File: src/rtl/cpu_pkg.sv
// Shared CPU front-end types: fetch FSM states and PC constants.
// Latency: n/a (declarations only).
// Backpressure: n/a.
package cpu_pkg;

    typedef enum logic [1:0] {
        ST_IDLE       = 2'd0,
        ST_FETCH      = 2'd1,
        ST_WAIT_SPACE = 2'd2,
        ST_KILL       = 2'd3
    } fetch_state_e;

    localparam logic [31:0] RESET_PC_DEFAULT = 32'h0000_0000;
    localparam logic [31:0] PC_STEP          = 32'd4;

endpackage

File: src/rtl/fetch_buf.sv
// 2-entry FIFO of {inst, pc} between instruction memory and decode.
// Latency: push visible at head the cycle after the push edge.
// Backpressure: caller only pushes when a slot is free (a same-cycle pop counts); flush clears all entries.
module fetch_buf
    import cpu_pkg::*;
(
    input  logic        clk,
    input  logic        rst_n,
    input  logic        push,
    input  logic [31:0] push_inst,
    input  logic [31:0] push_pc,
    input  logic        pop,
    input  logic        flush,
    output logic [1:0]  cnt,
    output logic        head_vld,
    output logic [31:0] head_inst,
    output logic [31:0] head_pc
);

    logic [1:0][31:0] inst_q, inst_d;
    logic [1:0][31:0] pc_q, pc_d;
    logic             wr_ptr_q, wr_ptr_d;
    logic             rd_ptr_q, rd_ptr_d;
    logic [1:0]       cnt_q, cnt_d;

    // Next-state: flush wins over push; pop and push may coincide when full.
    always_comb begin
        inst_d   = inst_q;
        pc_d     = pc_q;
        wr_ptr_d = wr_ptr_q;
        rd_ptr_d = rd_ptr_q;
        cnt_d    = cnt_q;
        if (flush) begin
            wr_ptr_d = 1'b0;
            rd_ptr_d = 1'b0;
            cnt_d    = 2'd0;
        end else begin
            if (push) begin
                inst_d[wr_ptr_q] = push_inst;
                pc_d[wr_ptr_q]   = push_pc;
                wr_ptr_d         = ~wr_ptr_q;
            end
            if (pop) begin
                rd_ptr_d = ~rd_ptr_q;
            end
            cnt_d = cnt_q + {1'b0, push} - {1'b0, pop};
        end
    end

    // Storage and pointer registers.
    always_ff @(posedge clk or negedge rst_n) begin
        if (!rst_n) begin
            inst_q   <= '0;
            pc_q     <= '0;
            wr_ptr_q <= 1'b0;
            rd_ptr_q <= 1'b0;
            cnt_q    <= 2'd0;
        end else begin
            inst_q   <= inst_d;
            pc_q     <= pc_d;
            wr_ptr_q <= wr_ptr_d;
            rd_ptr_q <= rd_ptr_d;
            cnt_q    <= cnt_d;
        end
    end

    assign cnt       = cnt_q;
    assign head_vld  = (cnt_q != 2'd0);
    assign head_inst = inst_q[rd_ptr_q];
    assign head_pc   = pc_q[rd_ptr_q];

endmodule

File: src/rtl/if_fetch_unit.sv
// Instruction fetch: PC, one-outstanding imem req/ack, 2-entry queue to decode; optional FETCH_ALIGN_CHECK_EN.
// Latency: ack to Inst_valid 1 cycle; redirect to new request 1 cycle (after the killed ack if one is in flight).
// Backpressure: stops requesting (WAIT_SPACE) while the queue would be full; Inst_ready pops the head.
module if_fetch_unit
    import cpu_pkg::*;
#(
    parameter logic [31:0] RESET_PC = RESET_PC_DEFAULT
) (
    input  logic        Clk,
    input  logic        Clrn,
    input  logic        Redirect,
    input  logic [31:0] Target,
    output logic        Imem_req,
    output logic [31:0] Imem_addr,
    input  logic        Imem_ack,
    input  logic [31:0] Imem_rdata,
    output logic        Inst_valid,
    output logic [31:0] Inst,
    output logic [31:0] Inst_pc,
    input  logic        Inst_ready,
    output logic        Misalign
);

    fetch_state_e state_q, state_d;
    logic [31:0]  pc_q, pc_d;
    logic         req_q, req_d;
    logic [31:0]  addr_q, addr_d;

    logic [1:0]   buf_cnt;
    logic [1:0]   cnt_after;
    logic         pop;
    logic         push;
    logic         fetch_ack;
    logic [31:0]  tgt_aligned;
    logic [31:0]  next_pc;

    assign tgt_aligned = {Target[31:2], 2'b00};
    assign next_pc     = addr_q + PC_STEP;
    assign pop         = Inst_valid & Inst_ready;
    assign fetch_ack   = (state_q == ST_FETCH) & Imem_ack;
    assign push        = fetch_ack & ~Redirect;
    assign cnt_after   = buf_cnt + {1'b0, push} - {1'b0, pop};

    // Next state, PC and registered request; redirect has top priority.
    always_comb begin
        state_d = state_q;
        pc_d    = pc_q;
        req_d   = req_q;
        addr_d  = addr_q;
        if (Redirect) begin
            pc_d = tgt_aligned;
            if (req_q && !Imem_ack) begin
                // In-flight request must complete with its address held.
                state_d = ST_KILL;
            end else begin
                state_d = ST_FETCH;
                req_d   = 1'b1;
                addr_d  = tgt_aligned;
            end
        end else begin
            case (state_q)
                ST_IDLE: begin
                    state_d = ST_FETCH;
                    req_d   = 1'b1;
                    addr_d  = pc_q;
                end
                ST_FETCH: begin
                    if (Imem_ack) begin
                        pc_d = next_pc;
                        if (cnt_after < 2'd2) begin
                            addr_d = next_pc;
                        end else begin
                            state_d = ST_WAIT_SPACE;
                            req_d   = 1'b0;
                        end
                    end
                end
                ST_WAIT_SPACE: begin
                    if (cnt_after < 2'd2) begin
                        state_d = ST_FETCH;
                        req_d   = 1'b1;
                        addr_d  = pc_q;
                    end
                end
                ST_KILL: begin
                    if (Imem_ack) begin
                        state_d = ST_FETCH;
                        addr_d  = pc_q;
                    end
                end
                default: begin
                    state_d = ST_IDLE;
                    req_d   = 1'b0;
                end
            endcase
        end
    end

    // FSM, PC and request registers.
    always_ff @(posedge Clk or negedge Clrn) begin
        if (!Clrn) begin
            state_q <= ST_IDLE;
            pc_q    <= RESET_PC;
            req_q   <= 1'b0;
            addr_q  <= RESET_PC;
        end else begin
            state_q <= state_d;
            pc_q    <= pc_d;
            req_q   <= req_d;
            addr_q  <= addr_d;
        end
    end

    assign Imem_req  = req_q;
    assign Imem_addr = addr_q;

    fetch_buf u_fetch_buf (
        .clk       (Clk),
        .rst_n     (Clrn),
        .push      (push),
        .push_inst (Imem_rdata),
        .push_pc   (addr_q),
        .pop       (pop),
        .flush     (Redirect),
        .cnt       (buf_cnt),
        .head_vld  (Inst_valid),
        .head_inst (Inst),
        .head_pc   (Inst_pc)
    );

`ifdef FETCH_ALIGN_CHECK_EN
    logic misalign_q, misalign_d;

    // One-cycle flag for a redirect to a non-word-aligned target.
    always_comb begin
        misalign_d = Redirect & (Target[1:0] != 2'b00);
    end

    // Misalign pulse register.
    always_ff @(posedge Clk or negedge Clrn) begin
        if (!Clrn) begin
            misalign_q <= 1'b0;
        end else begin
            misalign_q <= misalign_d;
        end
    end

    assign Misalign = misalign_q;
`else
    // Low target bits are dropped silently in this build.
    logic unused_tgt_lsb;
    assign unused_tgt_lsb = ^Target[1:0];
    assign Misalign       = 1'b0;
`endif

endmodule

File: config.mk
export PLATFORM = ihp-sg13g2
export DESIGN_NAME = if_fetch_unit
export DESIGN_NICKNAME = d
export VERILOG_FILES = /design/src/rtl/cpu_pkg.sv /design/src/rtl/fetch_buf.sv /design/src/rtl/if_fetch_unit.sv
export SDC_FILE = /design/constraint.sdc
export NUM_CORES = 1
export LEC_CHECK = 0
export ABC_AREA = 1
export BUFFER_PORTS_ARGS = -buffer_cell sg13g2_buf_2
export CAP_MARGIN = 20
export CORE_MARGIN = 25
export CORE_UTILIZATION = 45
export DETAILED_ROUTE_END_ITERATION = 6
export GPL_ROUTABILITY_DRIVEN = 1
export PLACE_DENSITY_LB_ADDON = 0.1
export SLEW_MARGIN = 20
export SYNTH_ARGS = -nofsm -noshare
export SYNTH_HDL_FRONTEND = slang
export SYNTH_SLANG_ARGS = --single-unit
File: constraint.sdc
create_clock -name Clk -period 2.3 [get_ports Clk]
set_clock_uncertainty 0.15 [all_clocks]
set_input_delay 0.46 -clock Clk [delete_from_list [all_inputs] [get_ports Clk]]
set_output_delay 0.46 -clock Clk [all_outputs]
set_load 0.02 [all_outputs]
==> metrics, run 1 <==
global-route wire length before repair approximately 56 mm; Tapcells 0; outcome complete, but fails checks; Initial DRC Count between 300 and 400; final cycle utilization of the critical path a little over nine tenths; Worst VDD drop around 7.0 mV; ANT cells 0; Synth Instances slightly above 1,000; placed insts roughly 1,300; vias roughly 8,000; Clk Latency, worst-skew pair between 0.3 and 0.4 ns; reg2reg path depth 15; CP max stage delay roughly 0.19 ns; Leakage between 1000 and 1500 nW; HP Class in2reg; Area Overhead vs Synth 22.1%; Switching Fraction a little over a quarter; failing checks max-fanout violations; Avg Cell Area, Syn 16.7 sq um; chip width ~250 um; RSZ-0062 raised after global routing yes; Endpoint, Worst Hold u_fetch_buf.inst_q[30]; Root Buffer buf_8; Syn Nets ~1,100; final hold vios 0; Final min period about 2.2 ns; Die ar. 60,500 sq um; largest net degree at the start of global routing 17; critical-path maximum fanout 4; max-capacitance violation count 0; CP Class reg2reg; Ports 168; Crit. End Element register; Max clock buf depth 3; final HPWL from detailed placement between 20 and 30 mm; share of cells above drive strength 1 between 10% and 20%; commonest non-fill, non-tap cell in the layout nand2_1; hold path depth 3; Slew HR just over 80%; commonest cells after routing, fill and taps aside 220 x nand2_1, 196 x dfrbpq_1, 182 x buf_2; Fmax between 400 and 500 MHz; CTS H-tree depth 5; CP top delay family simple AND/OR/NAND/NOR gates; internal power 10.2 mW; worst r2r src Imem_addr[2]; Hold WS around 0.12 ns; flop2flop setup slack around 0.089 ns; Synthesis Warnings 1; number of synthesized register bits 199; Routed WL around 37 mm; CP arrival around 2.3 ns; antenna violations before repair 0; I/O Buffers 164; CTS sink count slightly below 200; Total Routing Usage GR 7.90%; CP Launch Type register; synth unique cells 32; die height between 200 and 250 um; worst hold path startpoint Imem_rdata[30]; Worst path slowest cell dfrbpq_2; sequential share of power about half; std cell rows 51; part of the power in combinational logic 26.0%; total congestion overflow 0; register area share after synthesis a little under three fifths; Pre-antenna DRT Iters 4; vias in the first global route approximately 8,400; wire per inst 27.1 um; Worst-Margin Slew around 0.44 ns; PwrDens roughly 660 nW/um^2; CTS tree done; effective utilization at floorplan between 40% and 50%; pins over their fanout limit 1; DR DRC count 0; GPL Wtd Cong 0.524; CTS Buf Count just under 50; Buf+Inv Stages, Crit Path 2; # setup viols final 0; clock power share between 20% and 30%; Slew Limit Fails 0; P_sw between 3 and 4 mW; vias per inst 5.85; Core Area roughly 38,000 sq um; ordered list of cells on the worst path nand2_2, nor3_2, nand4_1, nor3_2, nand4_1, nor3_2, nand4_1, buf_2, nor3_2, buf_1, nand3_1, nand2_1, nand2_2, nand2_2, a21oi_2; final non-filler cell total about 1,400; R2R Path End Imem_addr[29]; required time worst endpoint between 2 and 2.5 ns; area of the mapped netlist 17,300 sq um; clock-pin slew on the worst setup and hold paths approximately 0.03 ns; post-route ant nets 0; final net count 1,419; most frequent CP cell nor3_2
==> synthesized netlist by cell type <==
cell | number | area share (%)
a22oi_1 | 14 | 0.88
nor2b_1 | 2 | 0.10
buf_2 | 3 | 0.16
a21oi_1 | 38 | 2.0
nor4_1 | 1 | 0.063
nor2_2 | 1 | 0.063
buf_1 | 56 | 2.4
a221oi_1 | 15 | 1.3
tielo | 1 | 0.042
nand4_1 | 5 | 0.31
nand3_1 | 44 | 2.3
and3_1 | 1 | 0.073
nor3_1 | 10 | 0.52
a21oi_2 | 2 | 0.17
inv_1 | 86 | 2.7
mux2_1 | 64 | 6.7
a21o_1 | 3 | 0.22
and2_1 | 7 | 0.37
o21ai_1 | 173 | 9.1
inv_2 | 10 | 0.42
xnor2_1 | 7 | 0.59
nor2_1 | 40 | 1.7
nand2_1 | 224 | 9.4
nand2b_1 | 6 | 0.31
dlygate4sd2_1 | 1 | 0.084
nand2_2 | 5 | 0.31
nor3_2 | 4 | 0.38
xor2_1 | 2 | 0.17
dfrbpq_1 | 199 | 56
nor2b_2 | 2 | 0.15
buf_8 | 2 | 0.27
buf_4 | 5 | 0.42
==> layer usage <==
layer | wire (um) | vias to the layer above | track usage [%]
Metal2 | 19000 | 3602 | 18.7
Metal3 | 17300 | 83 | 13.4
Metal4 | 445 | 0 | 0
Metal1 | - | 4238 | -
Metal5 | 0 | - | 0
==> how the worst max path moves through the flow <==
stage | start | to | slack (ns) | cells past startpoint
2_1_floorplan | Imem_addr[3] | Imem_addr[29] | 0.19 | 15
3_3_place_gp | Imem_addr[4] | Imem_addr[31] | 0.01 | 13
3_5_place_dp | Imem_addr[4] | pc_q[28] | -0.08 | 14
4_1_cts | Imem_addr[4] | pc_q[31] | 0.006 | 15
5_1_grt | Imem_addr[2] | pc_q[27] | -0.13 | 15
6_report | Imem_addr[2] | Imem_addr[29] | 0.09 | 15
==> kinds of logic (layout without fill, tap and decap cells) <==
kind of cell / count (synthesis) / count (layout) / synth area share (%)
xor+xnor: 9 / 9 / 0.756
flops: 199 / 199 / 56.4
other cells: 1 / 1 / 0.0420
compound gates: 245 / 245 / 13.6
mux: 64 / 64 / 6.72
buf+inv: 163 / 485 / 6.41
simple gates: 352 / 352 / 16.1
==> registers in the layout, summed over array words and instances (netlist names), 2 cells and up <==
register	cells
Imem_addr	32
pc_q	32
state_q	2
u_fetch_buf.cnt	2
u_fetch_buf.inst_q	64
u_fetch_buf.pc_q	64
==> through the flow <==
| step | setup WS [ns] | TNS (ns) | area [sq um] | util (%) | power (mW) |
|---|---|---|---|---|---|
| 2_1_floorplan | 0.185 | 0 | 17300 | - | 9.36 |
| 3_3_place_gp | 0.0113 | 0 | 19400 | 51.5 | 10.8 |
| 3_5_place_dp | -0.0845 | -0.367 | 19400 | 51.5 | 10.8 |
| 4_1_cts | 0.00562 | 0 | 21000 | 55.7 | 14.0 |
| 5_1_grt | -0.125 | -1.59 | 21100 | 56.0 | 14.6 |
| 6_report | 0.0892 | 0 | 21100 | 56.0 | 13.9 |
==> power by group through the flow <==
stage	Clock [mW]	Sequential (mW)	Combinational (mW)
3_5_place_dp	0	7.19	3.64
4_1_cts	3.18	7.15	3.67
2_1_floorplan	0	7.20	2.15
3_3_place_gp	0	7.17	3.61
6_report	3.13	7.15	3.61
5_1_grt	3.32	7.26	4.04
==> cell type report <==
| type | count | area, sq um |
|---|---|---|
| multi-input cells | 670 | 6450 |
| fillers | 2118 | 16600 |
| repair buffers | 333 | 2800 |
| clock inverters | 7 | 38.1 |
| inverters | 96 | 544 |
| clock buffers | 49 | 1500 |
| tie cells | 1 | 7.26 |
| flip-flops and latches | 199 | 9750 |
==> timing repair <==
| item | 4_1_cts | 5_1_grt |
|---|---|---|
| setup endpoints to repair | 9 | 21 |
| pin swaps | 4 | 12 |
| hold buffers | 0 | 0 |
| setup buffers | 6 | 12 |
| gates resized for setup | 1 | 11 |
==> tightest hold or removal path: stages <==
cell	delay [ns]
buf_2	0.06
inv_1	0.04
o21ai_1	0.06
Note: power is estimated with default switching activity, not from simulation.
==> run 2: changes to the inputs <==
- CORE_MARGIN: 25 -> 20
- CORE_UTILIZATION: 45 -> 55
==> run 2 against run 1 <==
The flow still finishes with violations (max-fanout violations). Cell count increased by 0.52%. First-iteration DRC count shrank 39%. Fmax is 3.5% higher. Register-to-register slack improved by 0.08 ns. Flip-flop and latch count unchanged. Via count up 1.3%. Core utilization rose by 13 points. Wire length fell by 4.3%. Total power fell by 0.10%. Worst hold slack got worse by 0.0057 ns. Die area fell by 22%. Critical endpoint is now pc_q[28]. Largest cell class unchanged.
==> metrics, run 2 (synthesis gave the netlist of run 1 again) <==
CTS tree done; HP Class in2reg; setup TNS 0 ns; final hold vios 0; commonest cells after routing, fill and taps aside 221 x nand2_1, 196 x dfrbpq_1, 173 x o21ai_1; part of the power in combinational logic 25.9%; final non-filler cell total 1,362; CP Launch Type register; hold path depth 3; Slew HR between 80% and 90%; Core Area 30,700 sq um; CTS Buf Count 49; WL Metal2 17.8 mm; post-route ant nets 0; ANT cells 0; Ports 168; critical-path maximum fanout 6; Util after Layout 68.8%; wire per inst between 20 and 30 um; Worst-Margin Slew 0.386 ns; clock power share 22.4%; effective utilization at floorplan 56.3%; FF+latch area 9750 sq um; DR DRC count 0; I/O Buffers ~160; commonest non-fill, non-tap cell in the layout nand2_1; vias between 8,000 and 9,000; final cycle utilization of the critical path between 90% and 100%; Crit. End Element register; placed insts 1,282; Final min period between 2 and 2.5 ns; std cell rows 46; P_sw approximately 3.7 mW; Multi-input gate area approximately 6400 sq um; Switching Fraction between 20% and 30%; CP Class reg2reg; clock-pin slew on the worst setup and hold paths 0.03 ns; Slew Limit Fails 0; RSZ-0062 raised after global routing yes; worst r2r src Imem_addr[3]; Final Power ~14 mW; Tapcells 0; R2R Path End pc_q[28]; WL Metal4 618 um; CTS H-tree depth 5; chip width 217 um; outcome complete, but fails checks; Worst VDD drop between 15 and 20 mV; worst hold path startpoint Imem_rdata[4]; internal power between 10 and 15 mW; CTS sink count 199; Pre-antenna DRT Iters 4; Fmax 468 MHz; antenna violations before repair 0; final HPWL from detailed placement roughly 27 mm; die height approximately 220 um; failing checks max-fanout violations; final net count around 1,400; required time worst endpoint between 2 and 2.5 ns; filler cell count about 1,500; pins over their fanout limit 1; global-route wire length before repair around 54 mm; Area Overhead vs Synth 22.3%; CP arrival between 2 and 2.5 ns; DR WL Metal3 ~17 mm; reg2reg path depth 16; vias in the first global route just over 8,000; GPL Wtd Cong ~0.57; Root Buffer buf_8; Largest regs u_fetch_buf.inst_q x64, u_fetch_buf.pc_q x64; Die ar. between 40,000 and 50,000 sq um; share of cells above drive strength 1 about a fifth; Routed WL about 35 mm; # setup viols final 0; Leakage between 700 and 800 nW; total congestion overflow 0; Clk Latency, worst-skew pair 0.38 ns; flop2flop setup slack around 0.16 ns; Max clock buf depth 3; Endpoint, Worst Hold u_fetch_buf.inst_q[36]; PwrDens around 660 nW/um^2; max-capacitance violation count 0; cts hold-fix bufs 0; Initial DRC Count 243; Total Routing Usage GR under 10%; largest net degree at the start of global routing 17; sequential share of power around half; vias per inst a little under 6
run 2: critical path, cell delays in order, from the launching register on:
cell,delay (ns)
dfrbpq_1,0.19
nand2_2,0.07
nor3_2,0.10
nand4_1,0.17
nor3_2,0.14
nand4_1,0.19
nor3_2,0.17
nand4_1,0.15
buf_2,0.13
nor3_2,0.10
buf_8,0.11
nand2_1,0.09
nand2_2,0.05
nand3_1,0.07
nand2_1,0.05
nand2_1,0.05
nand2_1,0.03
run 2: stage by stage:
| stage | area, sq um | setup WS, ns | hold slack, ns |
|---|---|---|---|
| 2_1_floorplan | 17300 | 0.185 | 0.118 |
| 3_3_place_gp | 19400 | -0.0620 | 0.127 |
| 3_5_place_dp | 19400 | -0.119 | 0.130 |
| 4_1_cts | 21000 | 0.0427 | 0.103 |
| 5_1_grt | 21100 | -0.0576 | 0.0770 |
| 6_report | 21100 | 0.165 | 0.116 |
run 2: layout make-up:
class / count / area share [%]
tie: 1 / 0.0343
sequential: 199 / 46.1
timing repair buffer: 340 / 13.5
multi-input combinational: 670 / 30.5
inverter: 96 / 2.59
clock buffer: 49 / 7.12
clock inverter: 7 / 0.180
run 2: metal layers:
layer | up-vias | GRT usage, % | part of all wire [%]
Metal1 | 4254 | - | -
Metal2 | 3670 | 23.0 | 51
Metal3 | 105 | 16.4 | 47
Metal4 | 0 | 0.112 | 1.8
Metal5 | - | 0 | 0
run 2: power groups by stage:
stage | Sequential (mW) | Clock [mW] | Combinational, mW
floorplan | 7.20 | 0 | 2.15
global placement | 7.17 | 0 | 3.53
detailed placement | 7.19 | 0 | 3.58
CTS | 7.16 | 3.15 | 3.60
global route | 7.28 | 3.30 | 4.00
finish | 7.17 | 3.11 | 3.60
run 2: worst max-delay path by stage:
stage                            start             to  slack [ns]  cells after the start
after global placement    Imem_addr[4]       pc_q[28]       -0.06                     15
after global routing      Imem_addr[3]   Imem_addr[8]       -0.06                     25
after detailed placement  Imem_addr[4]  Imem_addr[29]       -0.12                     14
after CTS                 Imem_addr[3]  Imem_addr[29]        0.04                     15
after floorplan           Imem_addr[3]  Imem_addr[29]        0.19                     15
final                     Imem_addr[3]       pc_q[28]        0.16                     16
run 2: repair_timing:
item	in CTS	in global routing
setup buffers	4	20
setup endpoints to repair	10	16
pin swaps	6	9
resized for setup	1	10
==> run 3: changes to the inputs <==
- ABC_AREA: 1 -> unset
- SETUP_SLACK_MARGIN: unset -> 0.02
- SYNTH_HIERARCHICAL: unset -> 1
==> run 3 against run 2 <==
The flow still finishes with violations (max-fanout violations). Via count down 6.9%. Register-to-register slack better by 0.16 ns. Clock power barely moved. Final area up 2.1%. First-iteration DRC count grew 41%. Largest cell class unchanged.
==> metrics, run 3 <==
Root Buffer buf_8; wire per inst between 30 and 40 um; global-route wire length before repair between 50 and 60 mm; worst r2r src Imem_addr[13]; CP Launch Type register; clock power share between 20% and 30%; Core Area between 30,000 and 40,000 sq um; WL Metal4 614 um; PnR worst setup slack 0.291 ns; critical-path maximum fanout 8; setup TNS 0 ns; final cycle utilization of the critical path a little under 90%; Area Overhead vs Synth 14.6%; Worst VDD drop between 6 and 7 mV; post-route ant nets 0; Tapcells 0; I/O Buffers 164; most frequent cells after synthesis 202 x mux2_1, 199 x dfrbpq_1, 99 x o21ai_1, 34 x nor2_1; synth top area cells dfrbpq_1 52%, mux2_1 19%, o21ai_1 4.8%, buf_16 3.1%, xnor2_1 2.0%; required time worst endpoint roughly 1.7 ns; final net count around 1,200; WL Metal2 approximately 19 mm; DR WL Metal3 about 17 mm; top_reg_cell synth dfrbpq_1; part of the power in combinational logic roughly 28%; Syn Nets 956; CP Class reg2out; sequential share of power 50.6%; Slew HR 84.6%; final hold vios 0; final HPWL from detailed placement between 20 and 30 mm; HP Class in2reg; vias around 7,500; synth unique cells 36; RSZ-0062 raised after global routing no; Util after Layout between 60% and 70%; cts hold-fix bufs 0; Synth area leader dfrbpq_1; vias per inst approximately 6.4; std cell rows 48; Crit. End Element output port; antenna violations before repair 0; Final min period 2.01 ns; Max clock buf depth 3; worst hold path startpoint Target[9]; CP arrival around 1.4 ns; Worst-Margin Slew 0.386 ns; reg2reg path depth 5; post-CTS setup buffers 0; effective utilization at floorplan a little under three fifths; Leakage 906 nW; DR DRC count 0; Synthesis Warnings 4; Initial DRC Count between 300 and 400; crit path from u_fetch_buf/rd_ptr_q; P_sw approximately 3.6 mW; number of synthesized register bits ~200; share of cells above drive strength 1 approximately a fifth; CTS H-tree depth 5; Synth Instances roughly 890; CTS Buf Count 49; commonest cells after routing, fill and taps aside 202 x mux2_1, 199 x dfrbpq_1, 177 x buf_2; # setup viols final 0; CTS tree done; filler cell count ~1,600; post_cts resized 0; Switching Fraction roughly 26%; Ports 168; Die ar. 50,700 sq um; internal power 10.5 mW; vias in the first global route roughly 8,000; commonest non-fill, non-tap cell in the layout mux2_1; die height 225 um; register area share after synthesis approximately half; Pre-antenna DRT Iters 4; Total Routing Usage GR 9.52%; hold path depth 3; largest net degree at the start of global routing 17; chip width roughly 230 um; Avg Cell Area, Syn 21.2 sq um; pins over their fanout limit 1; total congestion overflow 0; Slew Limit Fails 0; Clk Latency, worst-skew pair between 0.3 and 0.4 ns; clock-pin slew on the worst setup and hold paths 0.03 ns; outcome complete, but fails checks; max-capacitance violation count 0; ANT cells 0; share of the synthesized area in the top cell type between 50 and 60%; GPL Wtd Cong 0.525; PwrDens roughly 660 nW/um^2; post-place setup slack ~0.24 ns; Largest regs u_fetch_buf/inst_q x64, u_fetch_buf/pc_q x64; area of the mapped netlist roughly 19,000 sq um; Routed WL about 37 mm; failing checks max-fanout violations; Final Power between 10 and 15 mW; Fmax 498 MHz; top-count cell post-synth mux2_1; CTS sink count 199
-- run 3: path summary, 6_finish.rpt --
kind / to / slack, ns
worst max-delay path: Inst_pc[2] / 0.29
worst min-delay path: pc_q[9] / 0.12
worst max register to register: pc_q[29] / 0.32
worst min register to register: Imem_addr[1] / 0.14
max in group asynchronous: Imem_addr[3] / 1.13
min in group asynchronous: u_fetch_buf/pc_q[24] / 0.22
-- run 3: stage by stage --
step / std cells / hold slack (ns) / instance area (sq um)
after floorplan: 887 / 0.117 / 18800
after global placement: 1107 / 0.133 / 20000
after detailed placement: 1107 / 0.132 / 20000
after CTS: 1163 / 0.0995 / 21600
after global routing: 1163 / 0.101 / 21600
final: 1163 / 0.116 / 21600
-- run 3: final cells by class --
| class | count | area (sq um) | area share (%) |
|---|---|---|---|
| inverters | 16 | 87.1 | 0.403 |
| clock buffers | 49 | 1500 | 6.97 |
| tie cells | 1 | 7.26 | 0.0336 |
| clock inverters | 7 | 38.1 | 0.176 |
| repair buffers | 300 | 2560 | 11.9 |
| multi-input cells | 591 | 7640 | 35.4 |
| flip-flops and latches | 199 | 9750 | 45.2 |
-- run 3: metal layers --
| metal | global-route usage (%) | share of wire, % |
|---|---|---|
| Metal2 | 22.6 | 51 |
| Metal3 | 16.1 | 47 |
| Metal4 | 0 | 1.7 |
| Metal5 | 0 | 0 |
-- run 3: kinds of logic (layout without fill, tap and decap cells) --
logic type                Yosys count  in the layout  synth area share, %
AOI/OAI and AO/OA                 174            174                 9.49
xor gates and xnor gates           34             34                 2.62
buffers and inverters              96            372                 7.64
DFF                               199            199                 51.7
muxes                             206            206                 19.9
other                               1              1               0.0385
and+or+nand+nor                   177            177                 8.58
-- run 3: power by group through the flow --
stage / clock (mW) / sequential (mW) / combinational (mW)
CTS: 3.14 / 7.17 / 3.93
global placement: 0 / 7.18 / 3.87
floorplan: 0 / 7.12 / 2.61
finish: 3.11 / 7.15 / 3.88
detailed placement: 0 / 7.21 / 3.90
global route: 3.29 / 7.28 / 4.23
-- run 3: worst max-delay path: stages (launching register included) --
cell and delay [ns]:
dfrbpq_1 0.26, buf_2 0.20, buf_1 0.25, mux2_1 0.22, buf_2 0.10
